<file path="config.mk">
export PLATFORM = ihp-sg13g2
export DESIGN_NAME = spi_master
export DESIGN_NICKNAME = d
export VERILOG_FILES = /design/src/rtl/spi_master.sv
export SDC_FILE = /design/constraint.sdc
export NUM_CORES = 1
export LEC_CHECK = 0
export ABC_AREA = 1
export BUFFER_PORTS_ARGS = -buffer_cell sg13g2_buf_2
export CORE_UTILIZATION = 45
export DETAILED_ROUTE_END_ITERATION = 8
export PLACE_DENSITY_LB_ADDON = 0.12
export RECOVER_POWER = 50
export SYNTH_ARGS = -nofsm -noshare
export SYNTH_HDL_FRONTEND = slang
export SYNTH_SLANG_ARGS = --single-unit
</file>
<file path="constraint.sdc">
create_clock -name clk -period 0.92 [get_ports clk]
set_input_delay 0.092 -clock clk [delete_from_list [all_inputs] [get_ports clk]]
set_output_delay 0.092 -clock clk [all_outputs]
set_load 0.01 [all_outputs]
</file>
<file path="src/rtl/spi_master.sv">
// SPI bus master: one DW-bit word per frame on a valid/ready interface, MSB first,
// with scl generated from clk by a programmable half-period divider.
module spi_master #(
    parameter int CPOL     = 1,
    parameter int CPHA     = 1,
    parameter int DW       = 8,
    parameter int CLK_DIV  = 4,
    parameter int SS_SETUP = 2,
    parameter int SS_HOLD  = 2
) (
    input  logic          clk,
    input  logic          rstn,
    input  logic          tx_valid,
    output logic          tx_ready,
    input  logic [DW-1:0] tx_data,
    output logic          rx_valid,
    output logic [DW-1:0] rx_data,
    output logic          busy,
    output logic          scl,
    output logic          ss,
    output logic          mosi,
    input  logic          miso
);

    localparam logic [2:0] ST_IDLE  = 3'd0;
    localparam logic [2:0] ST_SETUP = 3'd1;
    localparam logic [2:0] ST_SHIFT = 3'd2;
    localparam logic [2:0] ST_HOLD  = 3'd3;
    localparam logic [2:0] ST_GAP   = 3'd4;

    localparam int EW     = $clog2(2 * DW + 1);
    localparam int HW     = $clog2(CLK_DIV);
    localparam int SS_MAX = (SS_SETUP > SS_HOLD) ? SS_SETUP : SS_HOLD;
    localparam int CW     = $clog2(SS_MAX + 1);

    localparam logic [EW-1:0] LAST_EDGE = EW'(2 * DW - 1);
    localparam logic [HW-1:0] HALF_TC   = HW'(CLK_DIV - 1);
    localparam logic [CW-1:0] SETUP_TC  = CW'(SS_SETUP - 1);
    localparam logic [CW-1:0] HOLD_TC   = CW'(SS_HOLD - 1);
    localparam logic          SCL_IDLE  = (CPOL != 0);

    logic [2:0]    state_reg, state_next;
    logic [CW-1:0] cnt_reg, cnt_next;
    logic [HW-1:0] half_reg, half_next;
    logic [EW-1:0] edge_reg, edge_next;
    logic [DW-1:0] tx_sr_reg, tx_sr_next;
    logic [DW-1:0] rx_sr_reg, rx_sr_next;
    logic [DW-1:0] rx_data_reg, rx_data_next;
    logic          scl_reg, scl_next;
    logic          ss_reg, ss_next;
    logic          mosi_reg, mosi_next;
    logic          tx_ready_reg, tx_ready_next;
    logic          rx_valid_reg, rx_valid_next;
    logic          busy_reg, busy_next;

    logic accept;
    logic half_tc;
    logic is_lead;
    logic last_edge;
    logic sample_edge;
    logic shift_edge;

    assign accept    = tx_valid && tx_ready_reg;
    assign half_tc   = (half_reg == HALF_TC);
    // Edge numbering starts at 1, so an even count before the toggle means a leading edge.
    assign is_lead   = ~edge_reg[0];
    assign last_edge = (edge_reg == LAST_EDGE);

    assign sample_edge = (CPHA == 0) ? is_lead : ~is_lead;
    assign shift_edge  = ~sample_edge && !((CPHA == 0) && last_edge);

    always_comb begin
        state_next    = state_reg;
        cnt_next      = cnt_reg;
        half_next     = half_reg;
        edge_next     = edge_reg;
        tx_sr_next    = tx_sr_reg;
        rx_sr_next    = rx_sr_reg;
        rx_data_next  = rx_data_reg;
        scl_next      = scl_reg;
        ss_next       = ss_reg;
        mosi_next     = mosi_reg;
        rx_valid_next = 1'b0;

        case (state_reg)
            ST_IDLE: begin
                ss_next   = 1'b1;
                scl_next  = SCL_IDLE;
                mosi_next = 1'b0;
                if (accept) begin
                    state_next = ST_SETUP;
                    ss_next    = 1'b0;
                    cnt_next   = '0;
                    half_next  = '0;
                    edge_next  = '0;
                    // With CPHA=0 the MSB must already be on mosi before the first edge.
                    if (CPHA == 0) begin
                        mosi_next  = tx_data[DW-1];
                        tx_sr_next = tx_data << 1;
                    end else begin
                        mosi_next  = mosi_reg;
                        tx_sr_next = tx_data;
                    end
                end
            end

            ST_SETUP: begin
                if (cnt_reg == SETUP_TC) begin
                    state_next = ST_SHIFT;
                    cnt_next   = '0;
                end else begin
                    cnt_next = cnt_reg + 1'b1;
                end
            end

            ST_SHIFT: begin
                if (half_tc) begin
                    half_next = '0;
                    scl_next  = ~scl_reg;
                    edge_next = edge_reg + 1'b1;
                    if (sample_edge) begin
                        rx_sr_next = {rx_sr_reg[DW-2:0], miso};
                    end
                    if (shift_edge) begin
                        mosi_next  = tx_sr_reg[DW-1];
                        tx_sr_next = tx_sr_reg << 1;
                    end
                    if (last_edge) begin
                        state_next = ST_HOLD;
                        cnt_next   = '0;
                    end
                end else begin
                    half_next = half_reg + 1'b1;
                end
            end

            ST_HOLD: begin
                if (cnt_reg == HOLD_TC) begin
                    state_next    = ST_GAP;
                    cnt_next      = '0;
                    ss_next       = 1'b1;
                    rx_valid_next = 1'b1;
                    rx_data_next  = rx_sr_reg;
                end else begin
                    cnt_next = cnt_reg + 1'b1;
                end
            end

            ST_GAP: begin
                state_next = ST_IDLE;
                mosi_next  = 1'b0;
            end

            default: begin
                state_next = ST_IDLE;
                ss_next    = 1'b1;
                scl_next   = SCL_IDLE;
                mosi_next  = 1'b0;
            end
        endcase

        tx_ready_next = (state_next == ST_IDLE);
        busy_next     = (state_next != ST_IDLE);
    end

    always_ff @(posedge clk or negedge rstn) begin
        if (!rstn) begin
            state_reg    <= ST_IDLE;
            cnt_reg      <= '0;
            half_reg     <= '0;
            edge_reg     <= '0;
            tx_sr_reg    <= '0;
            rx_sr_reg    <= '0;
            rx_data_reg  <= '0;
            scl_reg      <= SCL_IDLE;
            ss_reg       <= 1'b1;
            mosi_reg     <= 1'b0;
            tx_ready_reg <= 1'b0;
            rx_valid_reg <= 1'b0;
            busy_reg     <= 1'b0;
        end else begin
            state_reg    <= state_next;
            cnt_reg      <= cnt_next;
            half_reg     <= half_next;
            edge_reg     <= edge_next;
            tx_sr_reg    <= tx_sr_next;
            rx_sr_reg    <= rx_sr_next;
            rx_data_reg  <= rx_data_next;
            scl_reg      <= scl_next;
            ss_reg       <= ss_next;
            mosi_reg     <= mosi_next;
            tx_ready_reg <= tx_ready_next;
            rx_valid_reg <= rx_valid_next;
            busy_reg     <= busy_next;
        end
    end

    assign tx_ready = tx_ready_reg;
    assign rx_valid = rx_valid_reg;
    assign rx_data  = rx_data_reg;
    assign busy     = busy_reg;
    assign scl      = scl_reg;
    assign ss       = ss_reg;
    assign mosi     = mosi_reg;

endmodule
</file>
<file path="ihp-sg13g2_excerpts/config.mk">
# From ihp-sg13g2/config.mk (excerpt)
# A value set with ?= is a default, which the design's own settings replace.
export DONT_USE_CELLS += \
sg13g2_lgcp_1 \
sg13g2_sighold \
sg13g2_slgcp_1 \
sg13g2_dfrbp_2
export MIN_ROUTING_LAYER    ?= Metal2
export MAX_ROUTING_LAYER    ?= Metal5
</file>
<file path="ihp-sg13g2_excerpts/tech.lef">
# From ihp-sg13g2/lef/sg13g2_tech.lef (excerpt)
LAYER Metal2
  TYPE ROUTING ;
  DIRECTION VERTICAL ;
  PITCH 0.48 ;
  WIDTH 0.20 ;
END Metal2
LAYER Metal3
  TYPE ROUTING ;
  DIRECTION HORIZONTAL ;
  PITCH 0.42 ;
  WIDTH 0.20 ;
END Metal3
LAYER Metal4
  TYPE ROUTING ;
  DIRECTION VERTICAL ;
  PITCH 0.48 ;
  WIDTH 0.20 ;
END Metal4
LAYER Metal5
  TYPE ROUTING ;
  DIRECTION HORIZONTAL ;
  PITCH 0.42 ;
  WIDTH 0.20 ;
END Metal5
# From ihp-sg13g2/lef/sg13g2_stdcell.lef (excerpt)
SITE CoreSite
  CLASS CORE ;
  SIZE 0.48 BY 3.78 ;
END CoreSite
</file>
<file path="ihp-sg13g2_excerpts/setRC.tcl">
# From ihp-sg13g2/setRC.tcl (excerpt)
# kohm/um and pF/um, for estimates until the routed wires are extracted.
set_layer_rc -layer Metal2 -resistance 2.53519E-03 -capacitance 1.69121E-04
set_layer_rc -layer Metal3 -resistance 1.54329E-03 -capacitance 1.82832E-04
set_layer_rc -layer Metal4 -resistance 6.31424E-04 -capacitance 1.66454E-04
set_layer_rc -layer Metal5 -resistance 6.84051E-04 -capacitance 8.57431E-05
set_wire_rc -signal -resistance 2.07259E-03 -capacitance 1.73072E-04
set_wire_rc -clock -resistance 2.48603E-03 -capacitance 1.44812E-04
</file>
<file path="ihp-sg13g2_excerpts/cells.lib">
/* Parts of the Liberty data used for synthesis and timing (excerpt, values as in the source).
   Cells: for some kinds of gate, the type with the most total area after synthesis of run 1. Some
   cells of the worst setup path after synthesis of run 1 are included. Delay tables are given for
   some arcs of that path. Everything else is left out. */
/* ihp-sg13g2/lib/sg13g2_stdcell_typ_1p20V_25C.lib */
library (sg13g2_stdcell_typ_1p20V_25C) {
  delay_model : table_lookup;
  capacitive_load_unit (1,pf);
  leakage_power_unit : "1pW";
  time_unit : "1ns";
  voltage_unit : "1V";
  nom_temperature : 25;
  nom_voltage : 1.2;
  operating_conditions (sg13g2_stdcell_typ_1p20V_25C) {
    process : 1;
    temperature : 25;
    voltage : 1.2;
  }
  lu_table_template (TIMING_DELAY_7x7ds1) {
    variable_1 : input_net_transition;
    variable_2 : total_output_net_capacitance;
  }
  cell (sg13g2_a21oi_1) {
    area : 9.072;
    cell_leakage_power : 114.477;
    pin (Y) {
      direction : "output";
      function : "!((A1*A2)+B1)";
    }
    pin (A1) {
      direction : "input";
      capacitance : 0.00301392;
    }
    pin (A2) {
      direction : "input";
      capacitance : 0.00304949;
    }
    pin (B1) {
      direction : "input";
      capacitance : 0.00287829;
    }
  }
  cell (sg13g2_dfrbpq_1) {
    area : 48.9888;
    cell_leakage_power : 510.516;
    pin (Q) {
      direction : "output";
      function : "IQ";
      timing () {
        related_pin : "CLK";
        timing_sense : non_unate;
        timing_type : rising_edge;
        cell_fall (TIMING_DELAY_7x7ds1) {
          index_1 ("0.0186, 0.0966, 0.174, 0.3294, 0.6408, 1.263, 2.5074");
          index_2 ("0.001, 0.0234, 0.039, 0.0648, 0.108, 0.18, 0.3");
          values ( \
            "0.154285, 0.209118, 0.243731, 0.300859, 0.396453, 0.555453, 0.820278", \
            "0.191894, 0.246853, 0.281603, 0.338701, 0.434144, 0.593605, 0.857955", \
            "0.217177, 0.272107, 0.306819, 0.363899, 0.459339, 0.618299, 0.883161", \
            "0.253708, 0.308658, 0.343414, 0.400468, 0.495945, 0.654813, 0.919667", \
            "0.304544, 0.359502, 0.394272, 0.451322, 0.546755, 0.705678, 0.97054", \
            "0.373717, 0.428682, 0.463415, 0.520528, 0.615938, 0.774976, 1.03977", \
            "0.460282, 0.51517, 0.549932, 0.607023, 0.702482, 0.861511, 1.12629" \
          );
        }
      }
    }
    pin (CLK) {
      direction : "input";
      capacitance : 0.00276968;
    }
    pin (D) {
      direction : "input";
      capacitance : 0.00141962;
    }
    pin (RESET_B) {
      direction : "input";
      capacitance : 0.00508666;
    }
    ff (IQ,IQN) {
      clear : "RESET_B'";
      clocked_on : "CLK";
      next_state : "D";
    }
  }
  cell (sg13g2_inv_1) {
    area : 5.4432;
    cell_leakage_power : 63.0032;
    pin (Y) {
      direction : "output";
      function : "!(A)";
    }
    pin (A) {
      direction : "input";
      capacitance : 0.00286745;
    }
  }
  cell (sg13g2_inv_4) {
    area : 10.8864;
    pin (Y) {
      direction : "output";
      function : "!(A)";
      timing () {
        related_pin : "A";
        timing_sense : negative_unate;
        timing_type : combinational;
        cell_rise (TIMING_DELAY_7x7ds1) {
          index_1 ("0.0186, 0.0966, 0.174, 0.3294, 0.6408, 1.263, 2.5074");
          index_2 ("0.001, 0.0936, 0.156, 0.2592, 0.432, 0.72, 1.2");
          values ( \
            "0.01671, 0.0844096, 0.127816, 0.19952, 0.319393, 0.519524, 0.852236", \
            "0.031066, 0.126824, 0.17191, 0.243966, 0.363921, 0.563875, 0.897199", \
            "0.0379709, 0.16034, 0.210845, 0.285806, 0.406411, 0.6062, 0.939507", \
            "0.0459545, 0.212193, 0.275806, 0.363018, 0.491678, 0.694287, 1.02737", \
            "0.0547583, 0.287164, 0.373185, 0.487323, 0.642389, 0.864387, 1.20605", \
            "0.0626853, 0.384039, 0.507319, 0.662527, 0.868879, 1.14411, 1.53181", \
            "0.0663318, 0.503964, 0.678712, 0.903827, 1.19042, 1.56368, 2.05668" \
          );
        }
      }
    }
    pin (A) {
      direction : "input";
      capacitance : 0.0112211;
    }
  }
  cell (sg13g2_nand2_1) {
    area : 7.2576;
    cell_leakage_power : 81.2456;
    pin (Y) {
      direction : "output";
      function : "!(A*B)";
    }
    pin (A) {
      direction : "input";
      capacitance : 0.00288593;
    }
    pin (B) {
      direction : "input";
      capacitance : 0.00297812;
    }
  }
  cell (sg13g2_nand2_2) {
    area : 10.8864;
    pin (Y) {
      direction : "output";
      function : "!(A*B)";
      timing () {
        related_pin : "A";
        timing_sense : negative_unate;
        timing_type : combinational;
        cell_fall (TIMING_DELAY_7x7ds1) {
          index_1 ("0.0186, 0.0966, 0.174, 0.3294, 0.6408, 1.263, 2.5074");
          index_2 ("0.001, 0.0468, 0.078, 0.1296, 0.216, 0.36, 0.6");
          values ( \
            "0.027759, 0.128487, 0.194985, 0.3049, 0.488909, 0.795165, 1.30555", \
            "0.0486642, 0.169885, 0.237191, 0.347275, 0.531201, 0.837848, 1.34838", \
            "0.0604594, 0.205843, 0.277278, 0.388975, 0.572965, 0.879277, 1.39052", \
            "0.0763355, 0.262417, 0.345925, 0.467489, 0.655471, 0.962134, 1.4726", \
            "0.099341, 0.346731, 0.452737, 0.598365, 0.809961, 1.12933, 1.64114", \
            "0.131764, 0.467953, 0.607116, 0.796369, 1.05556, 1.42464, 1.97195", \
            "0.178595, 0.631576, 0.82412, 1.07624, 1.41814, 1.88283, 2.53313" \
          );
        }
      }
    }
    pin (A) {
      direction : "input";
      capacitance : 0.00559162;
    }
    pin (B) {
      direction : "input";
      capacitance : 0.00571313;
    }
  }
  cell (sg13g2_o21ai_1) {
    area : 9.072;
    cell_leakage_power : 126.64;
    pin (Y) {
      direction : "output";
      function : "!((A1+A2)*B1)";
    }
    pin (A1) {
      direction : "input";
      capacitance : 0.00337155;
    }
    pin (A2) {
      direction : "input";
      capacitance : 0.0033406;
    }
    pin (B1) {
      direction : "input";
      capacitance : 0.00320963;
    }
  }
}
</file>
**Cells and area after synthesis of run 1, for the excerpt's cell types**

Cells by type:

| cell type | count | total area (um^2) |
|---|---|---|
| dfrbpq_1 | 41 | 2008.5 |
| o21ai_1 | 30 | 272.2 |
| nand2_1 | 34 | 246.8 |
| a21oi_1 | 15 | 136.1 |
| inv_1 | 24 | 130.6 |
| nand2_2 | 5 | 54.4 |
| inv_4 | 1 | 10.9 |
| types not in the excerpt (11) | 52 | 469.9 |
| all cells | 202 | 3329.4 |

**Cell delays on the worst setup path before layout of run 1**

No wires, ideal clock.

- Kind: register -> register
- Clock arrival at the launching flip-flop: 0.0000 ns

Arc by arc:

| cell type | timing arc | edge in and out | input slew (ns) | load capacitance (pF) | cell delay (ns) | output arrival (ns) |
|---|---|---|---|---|---|---|
| dfrbpq_1 | CLK to Q | rise to fall | 0.0000 | 0.0272 | 0.2087 | 0.2087 |
| nor2_2 | B to Y | fall to rise | 0.0902 | 0.0116 | 0.0882 | 0.2969 |
| nand2_2 | A to Y | rise to fall | 0.0763 | 0.0361 | 0.1320 | 0.4289 |
| inv_4 | A to Y | fall to rise | 0.1214 | 0.0277 | 0.0634 | 0.4923 |
| o21ai_1 | B1 to Y | rise to fall | 0.0522 | 0.0060 | 0.0623 | 0.5546 |
| o21ai_1 | B1 to Y | fall to rise | 0.0618 | 0.0234 | 0.1277 | 0.6823 |
| buf_8 | A to X | rise to rise | 0.2615 | 0.0413 | 0.1553 | 0.8376 |
| nand2_2 | A to Y | rise to fall | 0.0442 | 0.0031 | 0.0396 | 0.8772 |
| o21ai_1 | B1 to Y | fall to rise | 0.0272 | 0.0014 | 0.0303 | 0.9075 |

- Arrival: 0.9075 ns
- Required time: 0.7928 ns
- Slack: -0.1146 ns

==> results of run 1 <==
## cell type report
type	instances	area (sq um)	share of cell area (%)
flip-flops and latches	41	2020	46.5
repair buffers	89	811	18.7
clock inverters	7	38.1	0.878
multi-input cells	131	1190	27.5
clock buffers	9	131	3.01
inverters	25	151	3.47
## layer usage
layer / track usage (%) / routed length, um
Metal5: 0 / 4
Metal4: 0 / 188
Metal3: 8.29 / 2360
Metal2: 18.5 / 3620
## report_power, final
part	total, mW	internal, mW	switching (mW)
logic	0.0639	0.0260	0.0378
clock network	0.798	0.382	0.416
registers	2.38	2.38	0.00412
## worst max-delay path by stage
stage / from / endpoint / slack [ns] / depth (start not counted)
floorplan: rx_valid$_DFF_PN0_ / tx_sr_reg[5]$_DFFE_PN0P_ / -0.08 / 8
global placement: state_reg[0]$_DFF_PN0_ / edge_reg[3]$_DFFE_PN0P_ / -0.03 / 7
finish: rx_valid$_DFF_PN0_ / tx_sr_reg[3]$_DFFE_PN0P_ / -0.07 / 8
global route: rx_valid$_DFF_PN0_ / tx_sr_reg[7]$_DFFE_PN0P_ / -0.16 / 8
CTS: state_reg[0]$_DFF_PN0_ / cnt_reg[0]$_DFFE_PN0P_ / -0.06 / 9
detailed placement: cnt_reg[1]$_DFFE_PN0P_ / rx_data[3]$_DFFE_PN0P_ / -0.1 / 8
## worst max-delay path: stages (launching register included)
cell and delay [ns]:
dfrbpq_2 0.21, nor2_2 0.08, nand2_2 0.08, inv_4 0.04, o21ai_1 0.06, o21ai_1 0.11
buf_4 0.19, nand2_2 0.05, o21ai_1 0.04
## synthesized netlist by cell type
library cell,n
buf_8,1
nand3_1,9
o21ai_1,30
nand2b_1,9
dfrbpq_1,41
nand2_2,5
nor2b_1,1
mux2_1,1
a21o_1,1
a21oi_1,15
inv_4,1
buf_1,2
nor2_2,4
nand2_1,34
buf_2,2
nor2_1,18
inv_1,24
nor3_1,4
## kinds of logic (layout without fill, tap and decap cells)
logic type	Yosys count	count (layout)	synth area share, %
compound gates	46	46	12.6
buf+inv	30	130	5.94
mux	1	1	0.545
simple gates	84	84	20.5
flops	41	41	60.3
## timing repair
item                       in CTS  in global routing
hold buffers                    0                  0
pin swaps                       5                 12
gates resized for setup        18                 26
setup buffers                  13                  5
setup endpoints to repair      35                 38
==> results.py, run 1 <==
metrics = {
    "final_layout": {
        "fin_cells": 302,
        "syn_to_final_growth_pct": 30.4,
        "final_cell_mix": "buf_1, dfrbpq_1, buf_2",
        "antenna_cells": 0,
        "layout_commonest_cell": "buf_1",
        "post-route-util_pct": 61.1,
        "drive_gt1_share_pct": 28.5,
        "fillers": 386,
        "design_area_sq_mm": 0.00434,
        "nNetsFinal": 309,
    },
    "power_and_ir_drop": {
        "p_leak_nw": 195,
        "power.density_mw_per_mm2": 747,
        "power_mw": 3.24,
        "irDropWorstVdd_mv": 8.59,
    },
    "sta": {
        "whs_ns": 0.0414,
        "finalHoldViolCount": 0,
        "drv_fanout": 0,
        "period_minus_slack_ns": 0.991,
        "relSlewSlack_pct": 90.8,
        "setup_slack_ns": -0.0712,
        "setup_viol": 26,
        "maxSlewViolCount": 0,
        "tightest_slew_ns": 0.229,
        "fin_setup_tns_ns": -0.915,
        "fin_crit_sh_pct": 108,
        "clock_skew_ns": 0.00329,
        "fmax_mhz": 1010,
        "rsz0062_at_grt": "true",
    },
    "global_routing": {
        "grt_pass1_wl_mm": 10.1,
        "grt_pass1_vias": 1639,
        "grt.total_usage_pct": 6.38,
        "grt.overflow.total": 0,
        "grt_max_degree": 9,
        "antenna_found_initial": 0,
    },
    "synthesis": {
        "ys_warn_count": 1,
        "syn_nets": 214,
        "synth_top_cell_by_area": "dfrbpq_1",
        "netlist_area_sq_mm": 0.00333,
        "synth_area_leaders": "dfrbpq_1, o21ai_1, nand2_1, a21oi_1, inv_1",
        "yosysSeqAreaShare_pct": 60.3,
        "ys_types": 18,
        "syn_area_per_cell_sq_um": 16.5,
        "synth-seq-cells": 41,
        "netlist.area_leader.share_pct": 60.3,
        "postSynthCellCount": 202,
    },
    "placed_design": {
        "dp_cells": 273,
        "pre_cts_slack_ns": -0.0999,
        "portBuffers": 25,
        "dpl-instance-area_sq_mm": 0.00389,
        "hpwl_mm": 4.61,
        "gp_congestion": 0.473,
    },
    "worst_setup_path": {
        "worstPathRequired_ns": 1.01,
        "setup.worst_path.start_class": "flop",
        "arrival_ns": 1.09,
        "crit_path_end_kind": "flop",
        "rr_endpoint": "tx_sr_reg[3]$_DFFE_PN0P_",
        "r2r_cells": 8,
        "regToRegSetupSlack_ns": -0.07,
        "r2r_start": "rx_valid$_DFF_PN0_",
        "crit_type": "reg -> reg",
        "crit_fanout": 8,
    },
    "die": {
        "die_x_um": 121,
        "core_sq_mm": 0.00711,
        "row_count": 22,
        "dieArea_sq_mm": 0.0146,
        "initial_core_util_pct": 46.9,
        "io_pins": 26,
        "die_h_um": 121,
        "taps": 0,
    },
    "route": {
        "dr.pass1.iters": 4,
        "wirelength_mm": 6.18,
        "viasPerCell": 5.41,
        "route.vias.total": 1635,
        "antenna_left": 0,
        "drt-initial-drc-count": 98,
        "drc": 0,
        "routedWlPerCell_um": 20.4,
    },
    "status": {
        "violations": "setup timing",
        "outcome": "finished with violations",
    },
    "clock_tree": {
        "root_buffer": "buf_4",
        "htreeDepth": 3,
        "cts_buffers": 9,
        "path_clk_slew_ns": 0.04,
        "cts_tree": "built",
        "insertion_delay_ns": 0.22,
        "clock_path_buffers": 2,
        "cts.sinks": 41,
    },
    "worst_hold_path": {
        "min_delay_path_depth": 3,
        "hp-start": "tx_data[0]",
        "whs_endpoint": "tx_sr_reg[0]$_DFFE_PN0P_",
        "hp-class": "in -> reg",
    },
    "flow_run": {
        "drv_cap": 0,
    },
}
No activity file was read; power rests on OpenSTA's default activity.
==> run 2: changes to the inputs <==
Settings changed: PLACE_DENSITY set to 0.69, PLACE_DENSITY_LB_ADDON 0.12 to not set, RECOVER_POWER 50 to not set.
==> results.py, run 2 (synthesis gave the netlist of run 1 again) <==
metrics = {
    "status": {
        "outcome": "finished with violations",
        "violations": "setup timing",
    },
    "route": {
        "routedWlPerCell_um": 18.6,
        "wirelength_mm": 5.75,
        "wl_metal3_mm": 2.34,
        "route.vias.total": 1563,
        "viasPerCell": 5.06,
        "wl_metal2_mm": 3.32,
        "dr.pass1.iters": 4,
        "metal4RoutedLength_um": 98,
        "drt-initial-drc-count": 109,
        "antenna_left": 0,
        "drc": 0,
    },
    "worst_setup_path": {
        "r2r_cells": 8,
        "crit_fanout": 7,
        "setup.worst_path.start_class": "flop",
        "slowest_delay_ns": 0.22,
        "arrival_ns": 1.12,
        "cp_cell_sequence": "nor2_2 > nand2_2 > inv_4 > o21ai_1 > o21ai_1 > buf_2 > nand2_1 > o21ai_1",
        "cp_slowest_cell": "dfrbpq_2",
        "worstPathRequired_ns": 1.03,
        "crit_path_end_kind": "flop",
        "critPathMostFrequentCell": "o21ai_1",
        "crit_type": "reg -> reg",
    },
    "die": {
        "die_h_um": 121,
        "io_pins": 26,
        "row_count": 22,
        "die_x_um": 121,
        "dieArea_sq_mm": 0.0146,
        "initial_core_util_pct": 46.9,
        "core_sq_mm": 0.00711,
        "taps": 0,
    },
    "flow_run": {
        "drv_cap": 0,
    },
    "sta": {
        "tightest_slew_ns": 0.211,
        "clock_skew_ns": 0.00466,
        "period_minus_slack_ns": 1.01,
        "setup_slack_ns": -0.0928,
        "maxSlewViolCount": 0,
        "rsz0062_at_grt": "true",
        "fin_crit_sh_pct": 110,
        "relSlewSlack_pct": 91.6,
        "fmax_mhz": 987,
        "whs_ns": 0.0272,
        "setup_viol": 27,
        "drv_fanout": 0,
        "finalHoldViolCount": 0,
    },
    "clock_tree": {
        "htreeDepth": 3,
        "cts_buffers": 9,
        "root_buffer": "buf_4",
        "path_clk_slew_ns": 0.04,
        "insertion_delay_ns": 0.23,
        "cts.sinks": 41,
        "clock_path_buffers": 2,
        "cts_tree": "built",
    },
    "global_routing": {
        "grt_max_degree": 9,
        "grt_pass1_vias": 1565,
        "grt_pass1_wl_mm": 9.26,
        "grt.overflow.total": 0,
        "grt.total_usage_pct": 5.95,
        "antenna_found_initial": 0,
    },
    "final_layout": {
        "final_cell_mix": "buf_1, dfrbpq_1, buf_2",
        "syn_to_final_growth_pct": 30.0,
        "antenna_cells": 0,
        "layout_commonest_cell": "buf_1",
        "nNetsFinal": 316,
        "design_area_sq_mm": 0.00433,
        "multi_input_area_sq_mm": 0.00119,
        "drive_gt1_share_pct": 27.2,
        "seq_area_sq_mm": 0.00202,
        "fillers": 372,
    },
    "power_and_ir_drop": {
        "power.density_mw_per_mm2": 750,
        "irDropWorstVdd_mv": 6.17,
        "comb_power_share_pct": 2.1,
        "power.switching_uw": 454,
        "pwr-share-clk_pct": 24.5,
        "p_seq_share_pct": 73.4,
        "p_leak_nw": 198,
        "p_int_mw": 2.79,
        "switching_share_pct": 14.0,
    },
    "placed_design": {
        "pre_cts_slack_ns": -0.103,
        "portBuffers": 25,
        "gp_congestion": 0.470,
        "hpwl_mm": 4.12,
        "dpl-instance-area_sq_mm": 0.00393,
    },
    "worst_hold_path": {
        "hp-class": "in -> reg",
        "min_delay_path_depth": 3,
    },
}
run 2: changes by cell type in the layout (fill, tap and decap cells not counted), moves of 2 or more:
cell	previous run	this run
nand2_1	25	27
nand2_2	14	12
buf_2	34	37
inv_2	2	4
buf_8	5	1
buf_1	47	55
run 2: area by class of cell:
cell class,instances,share of cell area [%]
flip-flops and latches,41,46.6
multi-input cells,131,27.6
repair buffers,96,18.5
inverters,25,3.44
clock buffers,9,3.02
clock inverters,7,0.880
run 2: final timing paths:
check,startpoint,endpoint,slack (ns)
setup reg to reg,rx_valid$_DFF_PN0_,tx_sr_reg[4]$_DFFE_PN0P_,-0.09
setup / recovery,rx_valid$_DFF_PN0_,tx_sr_reg[4]$_DFFE_PN0P_,-0.09
max in group asynchronous,rstn,mosi$_DFFE_PN0P_,0.54
min in group asynchronous,rstn,half_reg[1]$_DFFE_PN0P_,0.10
hold / removal,miso,rx_sr_reg[0]$_DFFE_PN0P_,0.03
hold reg to reg,rx_sr_reg[3]$_DFFE_PN0P_,rx_sr_reg[3]$_DFFE_PN0P_,0.29
run 2: stage by stage:
step,total power [mW],std cells,TNS [ns],utilization [%]
after CTS,3.26,305,-0.513,59.7
final,3.25,309,-1.32,60.9
after floorplan,2.43,202,-0.559,-
after global routing,3.35,309,-3.61,60.9
after global placement,2.48,275,-1.25,55.3
after detailed placement,2.48,275,-1.34,55.3
run 2: power groups by stage:
stage | clock [mW] | combinational [mW] | sequential (mW)
after floorplan | 0 | 0.0164 | 2.41
after global placement | 0 | 0.0675 | 2.41
after detailed placement | 0 | 0.0688 | 2.41
after CTS | 0.814 | 0.0694 | 2.38
after global routing | 0.890 | 0.0763 | 2.38
final | 0.795 | 0.0682 | 2.38
run 2: repair_timing:
action	4_1_cts	5_1_grt
endpoints found under the setup margin	31	37
pin swaps	7	7
setup buffers	14	5
gates resized for setup	12	18
hold buffers	0	0
run 2: per-layer routing:
layer / global-route usage, % / vias to the layer above / part of all wire [%]
Metal1: - / 892 / -
Metal2: 15.6 / 660 / 58
Metal3: 8.94 / 11 / 41
Metal4: 0 / 0 / 1.7
Metal5: 0 / - / 0
run 2: critical path: cells and delay by family, from the launching register on:
| family | cells | cell delay (ns) |
|---|---|---|
| AOI/OAI and AO/OA | 3 | 0.20 |
| buffers and inverters | 2 | 0.22 |
| DFF | 1 | 0.22 |
| and+or+nand+nor | 3 | 0.25 |
==> run 3: changes to the inputs <==
Settings changed: PLACE_DENSITY 0.69 to 0.76.
==> results.py, run 3 (synthesis gave the netlist of run 1 again) <==
metrics = {
    "flow_run": {
        "drv_cap": 0,
    },
    "power_and_ir_drop": {
        "p_seq_share_pct": 73.7,
        "comb_power_share_pct": 1.9,
        "power_mw": 3.23,
        "power.switching_uw": 447,
        "power.density_mw_per_mm2": 765,
        "pwr-share-clk_pct": 24.4,
        "p_int_mw": 2.79,
        "p_leak_nw": 202,
        "switching_share_pct": 13.8,
        "irDropWorstVdd_mv": 6.10,
    },
    "sta": {
        "period_minus_slack_ns": 0.978,
        "finalHoldViolCount": 0,
        "drv_fanout": 0,
        "maxSlewViolCount": 0,
        "fmax_mhz": 1020,
        "setup_viol": 17,
        "relSlewSlack_pct": 91.0,
        "tightest_slew_ns": 0.226,
        "setup_slack_ns": -0.0577,
        "fin_crit_sh_pct": 106,
        "clock_skew_ns": 0.00563,
        "rsz0062_at_grt": "true",
    },
    "global_routing": {
        "antenna_found_initial": 0,
        "grt.overflow.total": 0,
        "grt_pass1_wl_mm": 8.78,
        "grt_max_degree": 9,
        "grt_pass1_vias": 1510,
        "top_usage_layer": "Metal2",
        "grt_use_metal4_pct": 0,
        "use_metal2_pct": 14.3,
        "grt.total_usage_pct": 5.51,
        "use_metal3_pct": 8.47,
    },
    "placed_design": {
        "portBuffers": 25,
        "gp_congestion": 0.485,
        "dp_cells": 268,
        "hpwl_mm": 4.02,
    },
    "clock_tree": {
        "cts_buffers": 9,
        "cts_hold_buffers": 0,
        "htreeDepth": 3,
        "path_clk_slew_ns": 0.05,
        "cts.sinks": 41,
        "clock_path_buffers": 2,
        "insertion_delay_ns": 0.23,
        "cts_tree": "built",
        "root_buffer": "buf_4",
    },
    "worst_setup_path": {
        "r2r_start": "rx_valid$_DFF_PN0_",
        "startpoint": "rx_valid$_DFF_PN0_",
        "crit_path_end_kind": "flop",
        "worstPathRequired_ns": 1.02,
        "setup.worst_path.start_class": "flop",
        "crit_fanout": 8,
        "arrival_ns": 1.08,
        "crit_type": "reg -> reg",
    },
    "route": {
        "wirelength_mm": 5.38,
        "drt-initial-drc-count": 63,
        "route.vias.total": 1514,
        "drc": 0,
        "routedWlPerCell_um": 18.4,
        "dr.pass1.iters": 4,
        "viasPerCell": 5.17,
        "antenna_left": 0,
    },
    "final_layout": {
        "fin_cells": 293,
        "syn_to_final_growth_pct": 26.9,
        "layout_commonest_cell": "dfrbpq_1",
        "antenna_cells": 0,
        "nNetsFinal": 300,
        "drive_gt1_share_pct": 29.4,
        "final_cell_mix": "dfrbpq_1, buf_1, buf_2",
    },
    "die": {
        "dieArea_sq_mm": 0.0146,
        "die_x_um": 121,
        "die_h_um": 121,
        "io_pins": 26,
        "taps": 0,
        "initial_core_util_pct": 46.9,
        "core_sq_mm": 0.00711,
        "row_count": 22,
    },
    "worst_hold_path": {
        "hp-class": "in -> reg",
        "hp-start": "miso",
    },
    "status": {
        "outcome": "finished with violations",
        "violations": "setup timing",
    },
}
==> run 3: final cells by class <==
type / count / area [sq um]
Clock buffer: 9 / 131
Clock inverter: 7 / 38.1
Fill cell: 385 / 2880
Inverter: 25 / 147
Multi-Input combinational cell: 131 / 1200
Sequential cell: 41 / 2010
Timing Repair Buffer: 80 / 693
==> run 3: worst max-delay path: stages, from the launching register on <==
cell	delay, ns
dfrbpq_2	0.21
nor2_2	0.07
nand2_2	0.10
inv_4	0.05
o21ai_1	0.08
o21ai_1	0.08
buf_4	0.17
nand2_2	0.05
o21ai_1	0.04
==> run 3: path summary, 6_finish.rpt <==
check	end	slack, ns	cells past startpoint
worst max-delay path	tx_sr_reg[1]$_DFFE_PN0P_	-0.06	8
worst min-delay path	rx_sr_reg[0]$_DFFE_PN0P_	0.03	3
worst max register to register	tx_sr_reg[1]$_DFFE_PN0P_	-0.06	8
worst min register to register	cnt_reg[1]$_DFFE_PN0P_	0.29	2
max in group asynchronous	tx_sr_reg[5]$_DFFE_PN0P_	0.50	2
min in group asynchronous	rx_sr_reg[6]$_DFFE_PN0P_	0.12	1
==> run 3: repair_timing <==
action,CTS,global route
pin swaps,9,9
setup buffers,10,1
setup endpoints to repair,36,37
resized for setup,15,19
==> run 3: power by group through the flow <==
stage / Clock [mW] / Combinational [mW] / Sequential (mW)
6_report: 0.789 / 0.0624 / 2.38
5_1_grt: 0.879 / 0.0701 / 2.38
4_1_cts: 0.814 / 0.0642 / 2.38
3_5_place_dp: 0 / 0.0640 / 2.41
3_3_place_gp: 0 / 0.0620 / 2.41
2_1_floorplan: 0 / 0.0164 / 2.41
==> run 3: per-stage QoR <==
| step | cell area, sq um | TNS (ns) | hold WS, ns | setup WS (ns) | util, % |
|---|---|---|---|---|---|
| 2_1_floorplan | 3350 | -0.559 | 0.189 | -0.0846 | - |
| 3_3_place_gp | 3880 | -0.524 | 0.271 | -0.0498 | 54.5 |
| 3_5_place_dp | 3880 | -1.17 | 0.271 | -0.0851 | 54.5 |
| 4_1_cts | 4150 | -0.467 | 0.0258 | -0.0468 | 58.5 |
| 5_1_grt | 4230 | -2.77 | 0.0201 | -0.152 | 59.5 |
| 6_report | 4230 | -0.456 | 0.0316 | -0.0577 | 59.5 |
==> run 3: metal layers <==
| layer | vias to the layer above | wire, um |
|---|---|---|
| Metal1 | 863 | - |
| Metal2 | 639 | 3050 |
| Metal3 | 12 | 2270 |
| Metal4 | 0 | 64 |
| Metal5 | - | 0 |
